===== src/rtl/bsg_arb_rr_hold_one_hot.sv =====
// Registered round-robin arbiter with a held one-hot grant and valid/yumi handshake.
// Priority is lowest-index-first, rotated past the last accepted requester. A grant
// stays fixed until yumi_i, so downstream one-hot muxes see a stable select.
// Optional feature: define BSG_ARB_RR_HOLD_TAG_EN to add a registered binary index
// of the grant on tag_o.

`ifdef BSG_ARB_RR_HOLD_TAG_EN
`ifndef BSG_SAFE_CLOG2
`define BSG_SAFE_CLOG2(x) (((x) == 1) ? 1 : $clog2(x))
`endif
`endif

module bsg_arb_rr_hold_one_hot #(
    // Instantiators must set this; the default only lets the block elaborate on its own.
    parameter int unsigned width_p = 4
) (
    input  logic               clk_i,
    input  logic               reset_i,
    input  logic [width_p-1:0] reqs_i,
    input  logic               yumi_i,
    output logic [width_p-1:0] grants_o,
    output logic               v_o
`ifdef BSG_ARB_RR_HOLD_TAG_EN
    ,
    output logic [`BSG_SAFE_CLOG2(width_p)-1:0] tag_o
`endif
);

    localparam logic [width_p-1:0] one_lp      = width_p'(1);
    // Pointer reset to the top bit so the first scan starts at bit 0.
    localparam logic [width_p-1:0] last_rst_lp = one_lp << (width_p - 1);

    logic [width_p-1:0] grants_q, grants_d;
    logic [width_p-1:0] last_q, last_d;
    logic               hold;
    logic               accept;

    // Pick the first set request strictly above the pointer, else wrap to the lowest
    // set request overall. Equivalent to rotate / lo_to_hi scan / edge detect / un-rotate.
    function automatic logic [width_p-1:0] rr_select(input logic [width_p-1:0] reqs,
                                                     input logic [width_p-1:0] ptr);
        logic [width_p-1:0] upper;
        logic [width_p-1:0] pick;
        upper = reqs & ~(ptr | (ptr - one_lp));
        pick  = (upper != '0) ? upper : reqs;
        return pick & (~pick + one_lp);
    endfunction

    assign hold   = |grants_q;
    // yumi_i with no valid grant is ignored entirely.
    assign accept = hold & yumi_i;

    // Next-state: load in IDLE, hold in HOLD, advance pointer and reselect on accept.
    always_comb begin
        grants_d = grants_q;
        last_d   = last_q;
        if (!hold) begin
            grants_d = rr_select(reqs_i, last_q);
        end else if (accept) begin
            last_d   = grants_q;
            grants_d = rr_select(reqs_i, grants_q);
        end
    end

    // State registers with synchronous reset taking priority over everything.
    always_ff @(posedge clk_i) begin
        if (reset_i) begin
            grants_q <= '0;
            last_q   <= last_rst_lp;
        end else begin
            grants_q <= grants_d;
            last_q   <= last_d;
        end
    end

    assign grants_o = grants_q;
    assign v_o      = hold;

`ifdef BSG_ARB_RR_HOLD_TAG_EN
    localparam int unsigned tag_width_lp = `BSG_SAFE_CLOG2(width_p);

    logic [tag_width_lp-1:0] tag_q, tag_d;

    // Binary index of the next grant; zero when no grant.
    always_comb begin
        tag_d = '0;
        for (int unsigned i = 0; i < width_p; i++) begin
            if (grants_d[i]) tag_d = tag_width_lp'(i);
        end
    end

    // Tag register, updated on the same edge as the grant.
    always_ff @(posedge clk_i) begin
        if (reset_i) begin
            tag_q <= '0;
        end else begin
            tag_q <= tag_d;
        end
    end

    assign tag_o = tag_q;
`endif

endmodule


===== config.mk =====
export PLATFORM = asap7
export DESIGN_NAME = bsg_arb_rr_hold_one_hot
export DESIGN_NICKNAME = d
export VERILOG_FILES = /design/src/rtl/bsg_arb_rr_hold_one_hot.sv
export SDC_FILE = /design/constraint.sdc
export NUM_CORES = 1
export LEC_CHECK = 0
export ABC_CLOCK_PERIOD_IN_PS = 170
export BUFFER_PORTS_ARGS = -buffer_cell BUFx2_ASAP7_75t_R
export CELL_PAD_IN_SITES_DETAIL_PLACEMENT = 0
export CELL_PAD_IN_SITES_GLOBAL_PLACEMENT = 1
export CORE_AREA = 0.5 0.5 5.6 6.3
export CORNER = BC
export DETAILED_ROUTE_END_ITERATION = 7
export DIE_AREA = 0 0 6.1 6.8
export GPL_ROUTABILITY_DRIVEN = 0
export GPL_TIMING_DRIVEN = 0
export PLACE_DENSITY_LB_ADDON = 0.1
export SLEW_MARGIN = 40
export SYNTH_ARGS = -nofsm -noshare
export SYNTH_HDL_FRONTEND = slang
export SYNTH_SLANG_ARGS = --single-unit

===== constraint.sdc =====
# times in ps, capacitances in fF
create_clock -name clk_i -period 170 [get_ports clk_i]
set_input_delay 17 -clock clk_i [delete_from_list [all_inputs] [get_ports clk_i]]
set_output_delay 17 -clock clk_i [all_outputs]
set_load 5 [all_outputs]

; Word-level counts from Yosys, hierarchy flattened
; Index checks and enable logic that the tools add are counted.
[totals]
latchBits = 0
mem_bits_ro = 0
ramBits = 0
register_bits = 8
memories = 0
in_bits = 7
out_inout_bits = 5
elab_cells = 26
[classes]
mul = 0
shifts = 0
n_bitwise = 11
n_addsub = 4
n_mux = 4
n_div = 0
order_cmp = 0
eq_ne = 1
reduce_logical = 4
[ops]
columns = op, n
row1 = AND 4 bit, 4
row2 = two-way mux 4 bit, 4
row3 = inverter 4 bit, 4
row4 = adder 4 x 1 -> 4 bit (second input constant), 2
row5 = OR 4 bit, 2
row6 = nonzero test 4 bit, 2
row7 = subtractor 4 x 1 -> 4 bit (second input constant), 2
row8 = OR reduction 4 bit, 1
row9 = != test 2 x 1 -> 1 bit (second input constant), 1
row10 = AND reduction 2 bit, 1
row11 = AND 1 bit, 1

; Logic depth before layout (Yosys ltp)
; Gate-level depths: netlist of run 1.
[depth]
word_depth = 11
ltp_mapped = 7
ltp_nobuf = 5

; Worst setup path after synthesis of run 1
; No wires, ideal clock.
[synth_timing]
path_type = reg2reg
start = reg grants_q[1] (netlist: grants_o[1])
end = reg grants_q[2] (netlist: grants_o[2])
required_ps = 155.9
n_path_buf = 1
period_less_slack_ps = 179.9
setup_time_ps = 14.1
arrival_ps = 165.8
setup_slack_ps = -9.9
path_stages_with_launch = 7
path_cell_list = DFFHQNx1 -> BUFx6f -> AO22x2 -> AO32x1 -> AO21x1 -> OR5x1 -> NAND3x1
[synth_via]
elab_chain_len = 11
word_cells_on_any_way = 14
classes_between = 2 x add/sub / 1 x eq/ne / 3 x mux / 6 x bitwise / 2 x reduce/logical
[synth_rtl]
columns = element, line_no
row1 = "start, declared", 33  ; logic [width_p-1:0] grants_q, grants_d;
row2 = "start signal, assigned", 71  ; grants_q <= grants_d;
row3 = subtractor 4 x 1 -> 4 bit, 44  ; upper = reqs & ~(ptr | (ptr - one_lp));
row4 = OR 4 bit, 44
row5 = inverter 4 bit, 44
row6 = AND 4 bit, 44
row7 = nonzero test 4 bit, 45  ; pick = (upper != '0) ? upper : reqs;
row8 = two-way mux 4 bit, 45
row9 = inverter 4 bit, 46  ; return pick & (~pick + one_lp);
row10 = adder 4 x 1 -> 4 bit, 46
row11 = AND 4 bit, 46
row12 = two-way mux 4 bit, 59  ; end else if (accept) begin
row13 = two-way mux 4 bit, 57  ; if (!hold) begin
; Several ways; a longest one is shown, not always the timed one. The select of a mux whose other input is x is not followed.
; A chain may end at the register's enable or synchronous reset.

; Worst setup path after layout of run 1
[layout_timing]
start = reg grants_q[1] (netlist: grants_o[1])
end = reg grants_q[1] (netlist: grants_o[1])
; The elaborated chain is that of the path after synthesis.

==> impl_results.md, run 1 <==
* GRT Util Overall at 7.277%
* Most used DFF post-synth: DFFHQNx1
* # fillers at 173
* Clock skew at 1.491 ps
* Static leakage at 0.008222 µW
* CTS tree: done
* Num CTS Buffers at 3
* Initial Util at 37.07%
* CP startpoint: grants_o[1]
* Count leader, synth: INVx1
* First-pass GRT wire length at 361 µm
* TritonCTS Sinks at 8
* PwrDens at 59520 nW/µm²
* Critical path endpoint category: flip-flop
* Antenna Nets Post-Route at 0
* Critical R2R Capture: grants_o[1]
* Post-DP HPWL at 171.3 µm
* Max transition margin at 89.22%
* Final Hold Vio Count at 0
* Layout cell share with drive strength beyond 1 at 46.73%
* Max IR drop VDD at 17.36 mV
* Yosys reg bits at 8
* Sequential area share after synthesis at 22.10%
* FF-to-FF Start: grants_o[1]
* Sequential cell area at 2.333 µm²
* Syn Area/Cell at 0.1227 µm²
* Status: complete, but fails checks
* Syn nets at 93
* Critical Path AT at 201 ps
* Drt total wl at 226 µm
* Placed Area at 12.55 µm²
* Synth-to-layout area growth at 28.18%
* Startpoint types: flip-flop
* Post-synthesis async set-or-reset flop share at 0%
* Max incr delay on CP at 39 ps
* Top post-synthesis cells by count: INVx1, AO21x1, DFFHQNx1
* Clock period minus final worst setup slack at 175.7 ps
* Pint at 443.0 µW
* R2R setup slack at -6 ps
* Critical Path Fanout Max at 7
* Skew-Pair Late Insertion Delay at 27 ps
* Buffers & Inverters on Critical Path at 3
* Hold Path Stages at 2
* Delay-heaviest family, CP: compound AO/OA/AOI/OAI gates
* Max Cap Viol at 0
* Largest net degree at the start of global routing at 9
* Overall power at 805.3 µW
* Worst Setup Slack, final at -5.664 ps
* Design Area, Final at 13.53 µm²
* Worst Path Required at 196 ps
* Yosys top cell by area: DFFHQNx1
* Min-delay worst type: in2reg
* Reg power frac at 18.6%
* Number of global-route vias before repair at 792
* Remaining global-route overflow at 0
* Clock network power share at 5.8%
* Number of distinct library cells after synthesis at 28
* FP Rows at 21
* Final worst-path cycle share at 103.3%
* Sw Ratio at 44.98%
* Clk slew on worst S/H paths at 11 ps
* Unrepaired setup endpoints after global routing: yes
* Total Nets Final at 116
* Fmax at 5693 MHz
* Synth warn at 1
* IO buf count at 10
* Crit Path Class: reg2reg
* Max Slew Vio Count at 0
* NetSw at 362.2 µW
* Failing checks: setup timing
* Mapped Cells at 86
* Hold path start: reset_i
* Worst r2r path cells at 7
* Endpoints failing setup at 3
* Top post-synthesis cells by area: DFFHQNx1, AO21x1, OA211x2
* CP max-delay cell: DFFHQNx1
* Cell Area, Synth at 10.56 µm²
* Area share of the largest cell type after synthesis at 22.10%
* Root buffer cell: BUFx2
* CTS hold repair buffers at 0
* Vias per cell at 5.987
* Crit-path cells: BUFx6f > AND4x1 > BUFx6f > INVx6 > OR3x1 > OA211x2 > OA211x2
* H-tree depth at 1
* Total number of vias at 892
* Die area at 41.48 µm²
* Combinational power share at 75.6%
* CTS max path bufs at 2
* Drt pass-1 iters at 2
* Multi-input gate area at 6.926 µm²
* Wire per inst at 1.517 µm
* DRC at 0
* Core outline area at 28.47 µm²
* Die Span Y at 6.800 µm
* Antenna diode count at 0
* Starting DRT DRC Count at 30
* Boundary Pins at 12
* Hold EP: grants_o[3]
* Least-Margin Pin Slew at 34.50 ps
* Chip Width at 6.100 µm
[cell usage in the layout, fill, tap and decap left out]
master / netlist / layout
AND2x2: 6 / 6
AOI22x1: 2 / 2
BUFx2: 0 / 13
BUFx6f: 3 / 4
AO22x1: 2 / 2
OA21x2: 2 / 2
OR3x4: 1 / 1
AO21x1: 8 / 8
NAND2x2: 0 / 1
INVx1: 12 / 12
NAND3x1: 3 / 3
OR4x1: 2 / 2
AO221x1: 2 / 2
AOI221x1: 3 / 3
OR5x1: 1 / 1
AO32x1: 2 / 2
INVx6: 0 / 1
NAND2x1: 7 / 6
AO22x2: 2 / 2
OA211x2: 6 / 6
DFFHQNx1: 8 / 8
OR2x2: 1 / 1
OR3x1: 2 / 2
AOI21x1: 2 / 2
AND4x1: 1 / 1
BUFx3: 2 / 10
NOR2x2: 1 / 1
AO221x2: 2 / 2
OAI22x1: 1 / 1
[flip-flops by register name, summed over array words and instances (netlist names)]
name and cells:
grants_o 4, last_q 4
[worst max-delay path by stage]
stage                             end  slack, ps  depth (start not counted)
after floorplan           grants_o[1]         -6                          7
after global placement    grants_o[2]        -11                          6
after detailed placement  grants_o[2]        -11                          6
after CTS                 grants_o[2]         -5                          6
after global routing      grants_o[1]         -9                          7
final                     grants_o[1]         -6                          7
[through the flow]
stage               setup TNS, ps  utilization [%]  hold slack, ps  cells  setup slack (ps)
finish                     -11.01            47.52           4.193    149            -5.664
global route               -26.18            47.52           2.514    149            -9.104
CTS                        -8.126            47.00           3.843    148            -4.503
detailed placement         -22.09            44.09           33.51    138            -10.59
global placement           -23.74            44.09           33.15    138            -11.16
floorplan                  -9.255                -           13.68     86            -6.117
[layer usage]
metal / vias to the layer above / global-route usage [%] / wire (µm)
M1: 361 / - / -
M2: 480 / 16.41 / 87
M3: 45 / 15.07 / 118
M4: 6 / 2.444 / 17
M5: 0 / 1.427 / 2
M6: 0 / 0 / 0
M7: - / 0 / 0
[worst reg2reg max path, stage by stage (launching register included)]
cell and delay [ps]:
DFFHQNx1 39, BUFx6f 17, AND4x1 26, BUFx6f 17, INVx6 9, OR3x1 19, OA211x2 26, OA211x2 22
[power groups by stage]
stage / combinational (µW) / clock [µW] / sequential (µW)
after floorplan: 480 / 0 / 149
after global placement: 552 / 0 / 152
after detailed placement: 550 / 0 / 153
after CTS: 591 / 47.0 / 150
after global routing: 629 / 49.8 / 152
final: 608 / 46.9 / 150
[repair_timing]
item / 4_1_cts / 5_1_grt
gates resized for setup: 0 / 1
setup buffers: 7 / 1
pin swaps: 8 / 3
setup endpoints to repair: 4 / 4
[kinds of logic (layout without fill, tap and decap cells)]
logic type | count (synthesis) | after routing | share of synthesized area, %
DFF | 8 | 8 | 22.10
buffers and inverters | 19 | 40 | 12.85
AOI/OAI and AO/OA | 34 | 34 | 40.61
and+or+nand+nor | 25 | 25 | 24.45
[cell type report]
type	instances	share of cell area [%]
clock buffer	3	1.616
timing repair buffer	18	10.56
tap	42	9.052
inverter	13	4.741
sequential	8	17.24
buffer	6	5.603
multi-input combinational	59	51.19
No activity file was read; power rests on OpenSTA's default activity.
==> run 2, diff against run 1 <==
ABC_AREA = 1   (was default)
CORE_AREA = 0.5 0.5 5.7 6.4   (was 0.5 0.5 5.6 6.3)
CTS_CLUSTER_DIAMETER = 30   (was default)
DIE_AREA = 0 0 6.2 6.9   (was 0 0 6.1 6.8)
==> impl_results.md, run 2 <==
* Status: finished clean
* Post-synthesis async set-or-reset flop share at 0%
* Largest net degree at the start of global routing at 7
* Post-Place Cells at 145
* Number of global-route vias before repair at 785
* Setup TNS at 0 ps
* Sequential area share after synthesis at 21.59%
* Synth warn at 1
* Core outline area at 29.09 µm²
* Vias per cell at 4.969
* Unrepaired setup endpoints after global routing: yes
* Startpoint types: flip-flop
* IO buf count at 9
* Antenna diode count at 0
* H-tree depth at 1
* M3 wire length at 95 µm
* Worst Path Required at 190 ps
* Critical path endpoint category: flip-flop
* CTS max path bufs at 2
* Min-delay worst type: in2reg
* Yosys reg bits at 8
* Drt pass-1 iters at 2
* Max Slew Vio Count at 0
* CP startpoint: last_q[1]
* DRC at 0
* Highest-count cells in the layout ignoring fill and taps: NAND2x1, INVx1, BUFx2, BUFx3, AO21x1
* Most common cell after layout, fill and taps aside: NAND2x1
* Synth-to-layout area growth at 31.31%
* Drt total wl at 191 µm
* Top post-synthesis cells by area: DFFHQNx1, NAND2x1, AOI21x1
* Total number of vias at 790
* Die area at 42.78 µm²
* Mapped Cells at 94
* Area share of the largest cell type after synthesis at 21.59%
* Num CTS Buffers at 3
* CTS hold repair buffers at 0
* TritonCTS Sinks at 8
* Antenna Nets Post-Route at 0
* Endpoints failing setup at 0
* Skew-Pair Late Insertion Delay at 27 ps
* Boundary Pins at 12
* Post-DP HPWL at 149.9 µm
* Final Hold Vio Count at 0
* Fmax at 5929 MHz
* Fin cells at 159
* Least-Margin Pin Slew at 38.42 ps
* Yosys top cell by area: DFFHQNx1
* Max Cap Viol at 0
* Static leakage at 0.009136 µW
* Crit Path Class: reg2reg
* Hold path start: reset_i
* Initial Util at 37.14%
* Clock skew at 1.186 ps
* Syn nets at 101
* First-pass GRT wire length at 333 µm
* FF-to-FF Start: last_q[1]
* Chip Width at 6.200 µm
* Starting DRT DRC Count at 7
* Max IR drop VDD at 17.18 mV
* Remaining global-route overflow at 0
* Die Span Y at 6.900 µm
* Number of distinct library cells after synthesis at 22
* Final worst-path cycle share at 99.21%
* Top post-synthesis cells by count: NAND2x1, INVx1, AO21x1, DFFHQNx1, AOI21x1
* CTS tree: done
* Cell Area, Synth at 10.80 µm²
* Clk slew on worst S/H paths at 11 ps
* Critical Path Fanout Max at 4
* Total Nets Final at 126
* FP Rows at 21
* Clock period minus final worst setup slack at 168.6 ps
* Root buffer cell: BUFx2
* Syn Area/Cell at 0.1149 µm²
* Wire per inst at 1.201 µm
* Max transition margin at 87.99%
* DRT M2 WL at 82 µm
* Hold Slack at 1.541 ps
* Critical Path AT at 188 ps
* PwrDens at 57610 nW/µm²
* GRT Util Overall at 6.265%
* M4 WL at 10 µm
* Layout cell share with drive strength beyond 1 at 49.57%
* Count leader, synth: NAND2x1
* Most used DFF post-synth: DFFHQNx1
[run 2: changes by cell type after synthesis, moves of 3 or more]
cell,before,now
NAND2x1,7,16
NOR2x1,0,6
AOI21x1,2,7
INVx2,0,5
OAI21x1,0,5
OA211x2,6,2
AOI221x1,3,0
NAND2x2,0,3
[run 2: cell families after synthesis]
family	share of synthesized area [%]
flip-flops	21.59
AO/OA/AOI/OAI	26.86
buffers and inverters	11.88
AND/OR/NAND/NOR	39.68
[run 2: area by class of cell]
class | count | area, µm²
Fill cell | 193 | 14.90
Sequential cell | 8 | 2.406
Timing Repair Buffer | 20 | 1.691
Buffer | 2 | 0.2916
Multi-Input combinational cell | 65 | 7.363
Tap cell | 42 | 1.225
Clock buffer | 3 | 0.2187
Inverter | 19 | 0.9914
[run 2: routing by layer]
layer  track usage [%]  share of wire [%]
M7                   0                  0
M6                   0                  0
M5              0.8885                1.0
M4               2.105                5.2
M3               12.38                 50
M2               15.28                 43
[run 2: worst paths after layout]
path	slack (ps)	to	depth (start not counted)
max	1	grants_o[1]	9
min	2	grants_o[2]	2
max reg2reg	1	grants_o[1]	9
min reg2reg	45	last_q[3]	2
[run 2: power by group]
group          switching (µW)  internal, µW
logic                     337           256
clock network            23.9          23.7
registers                46.6           131
[run 2: what timing repair did]
action,CTS,global route
setup buffers,7,4
endpoints found under the setup margin,4,5
hold endpoints to repair,0,0
resized for setup,3,5
pin swaps,1,9
[run 2: worst max-delay path, stage by stage (launching register included)]
cell      delay, ps
DFFHQNx2         54
BUFx3            19
AOI21x1          11
NOR2x1           12
NAND2x1          11
OAI21x1          15
INVx2             8
NAND2x1           6
OA21x2           13
AOI21x1           9
[run 2: stage by stage]
| stage | setup slack, ps | utilization, % | power (µW) | area, µm² |
|---|---|---|---|---|
| 2_1_floorplan | -0.5397 | - | 622.1 | 10.89 |
| 3_3_place_gp | -7.367 | 43.91 | 686.2 | 12.77 |
| 3_5_place_dp | -7.844 | 43.91 | 687.0 | 12.77 |
| 4_1_cts | 0.1403 | 46.92 | 775.5 | 13.65 |
| 5_1_grt | -5.480 | 48.77 | 849.3 | 14.19 |
| 6_report | 1.350 | 48.77 | 817.3 | 14.19 |
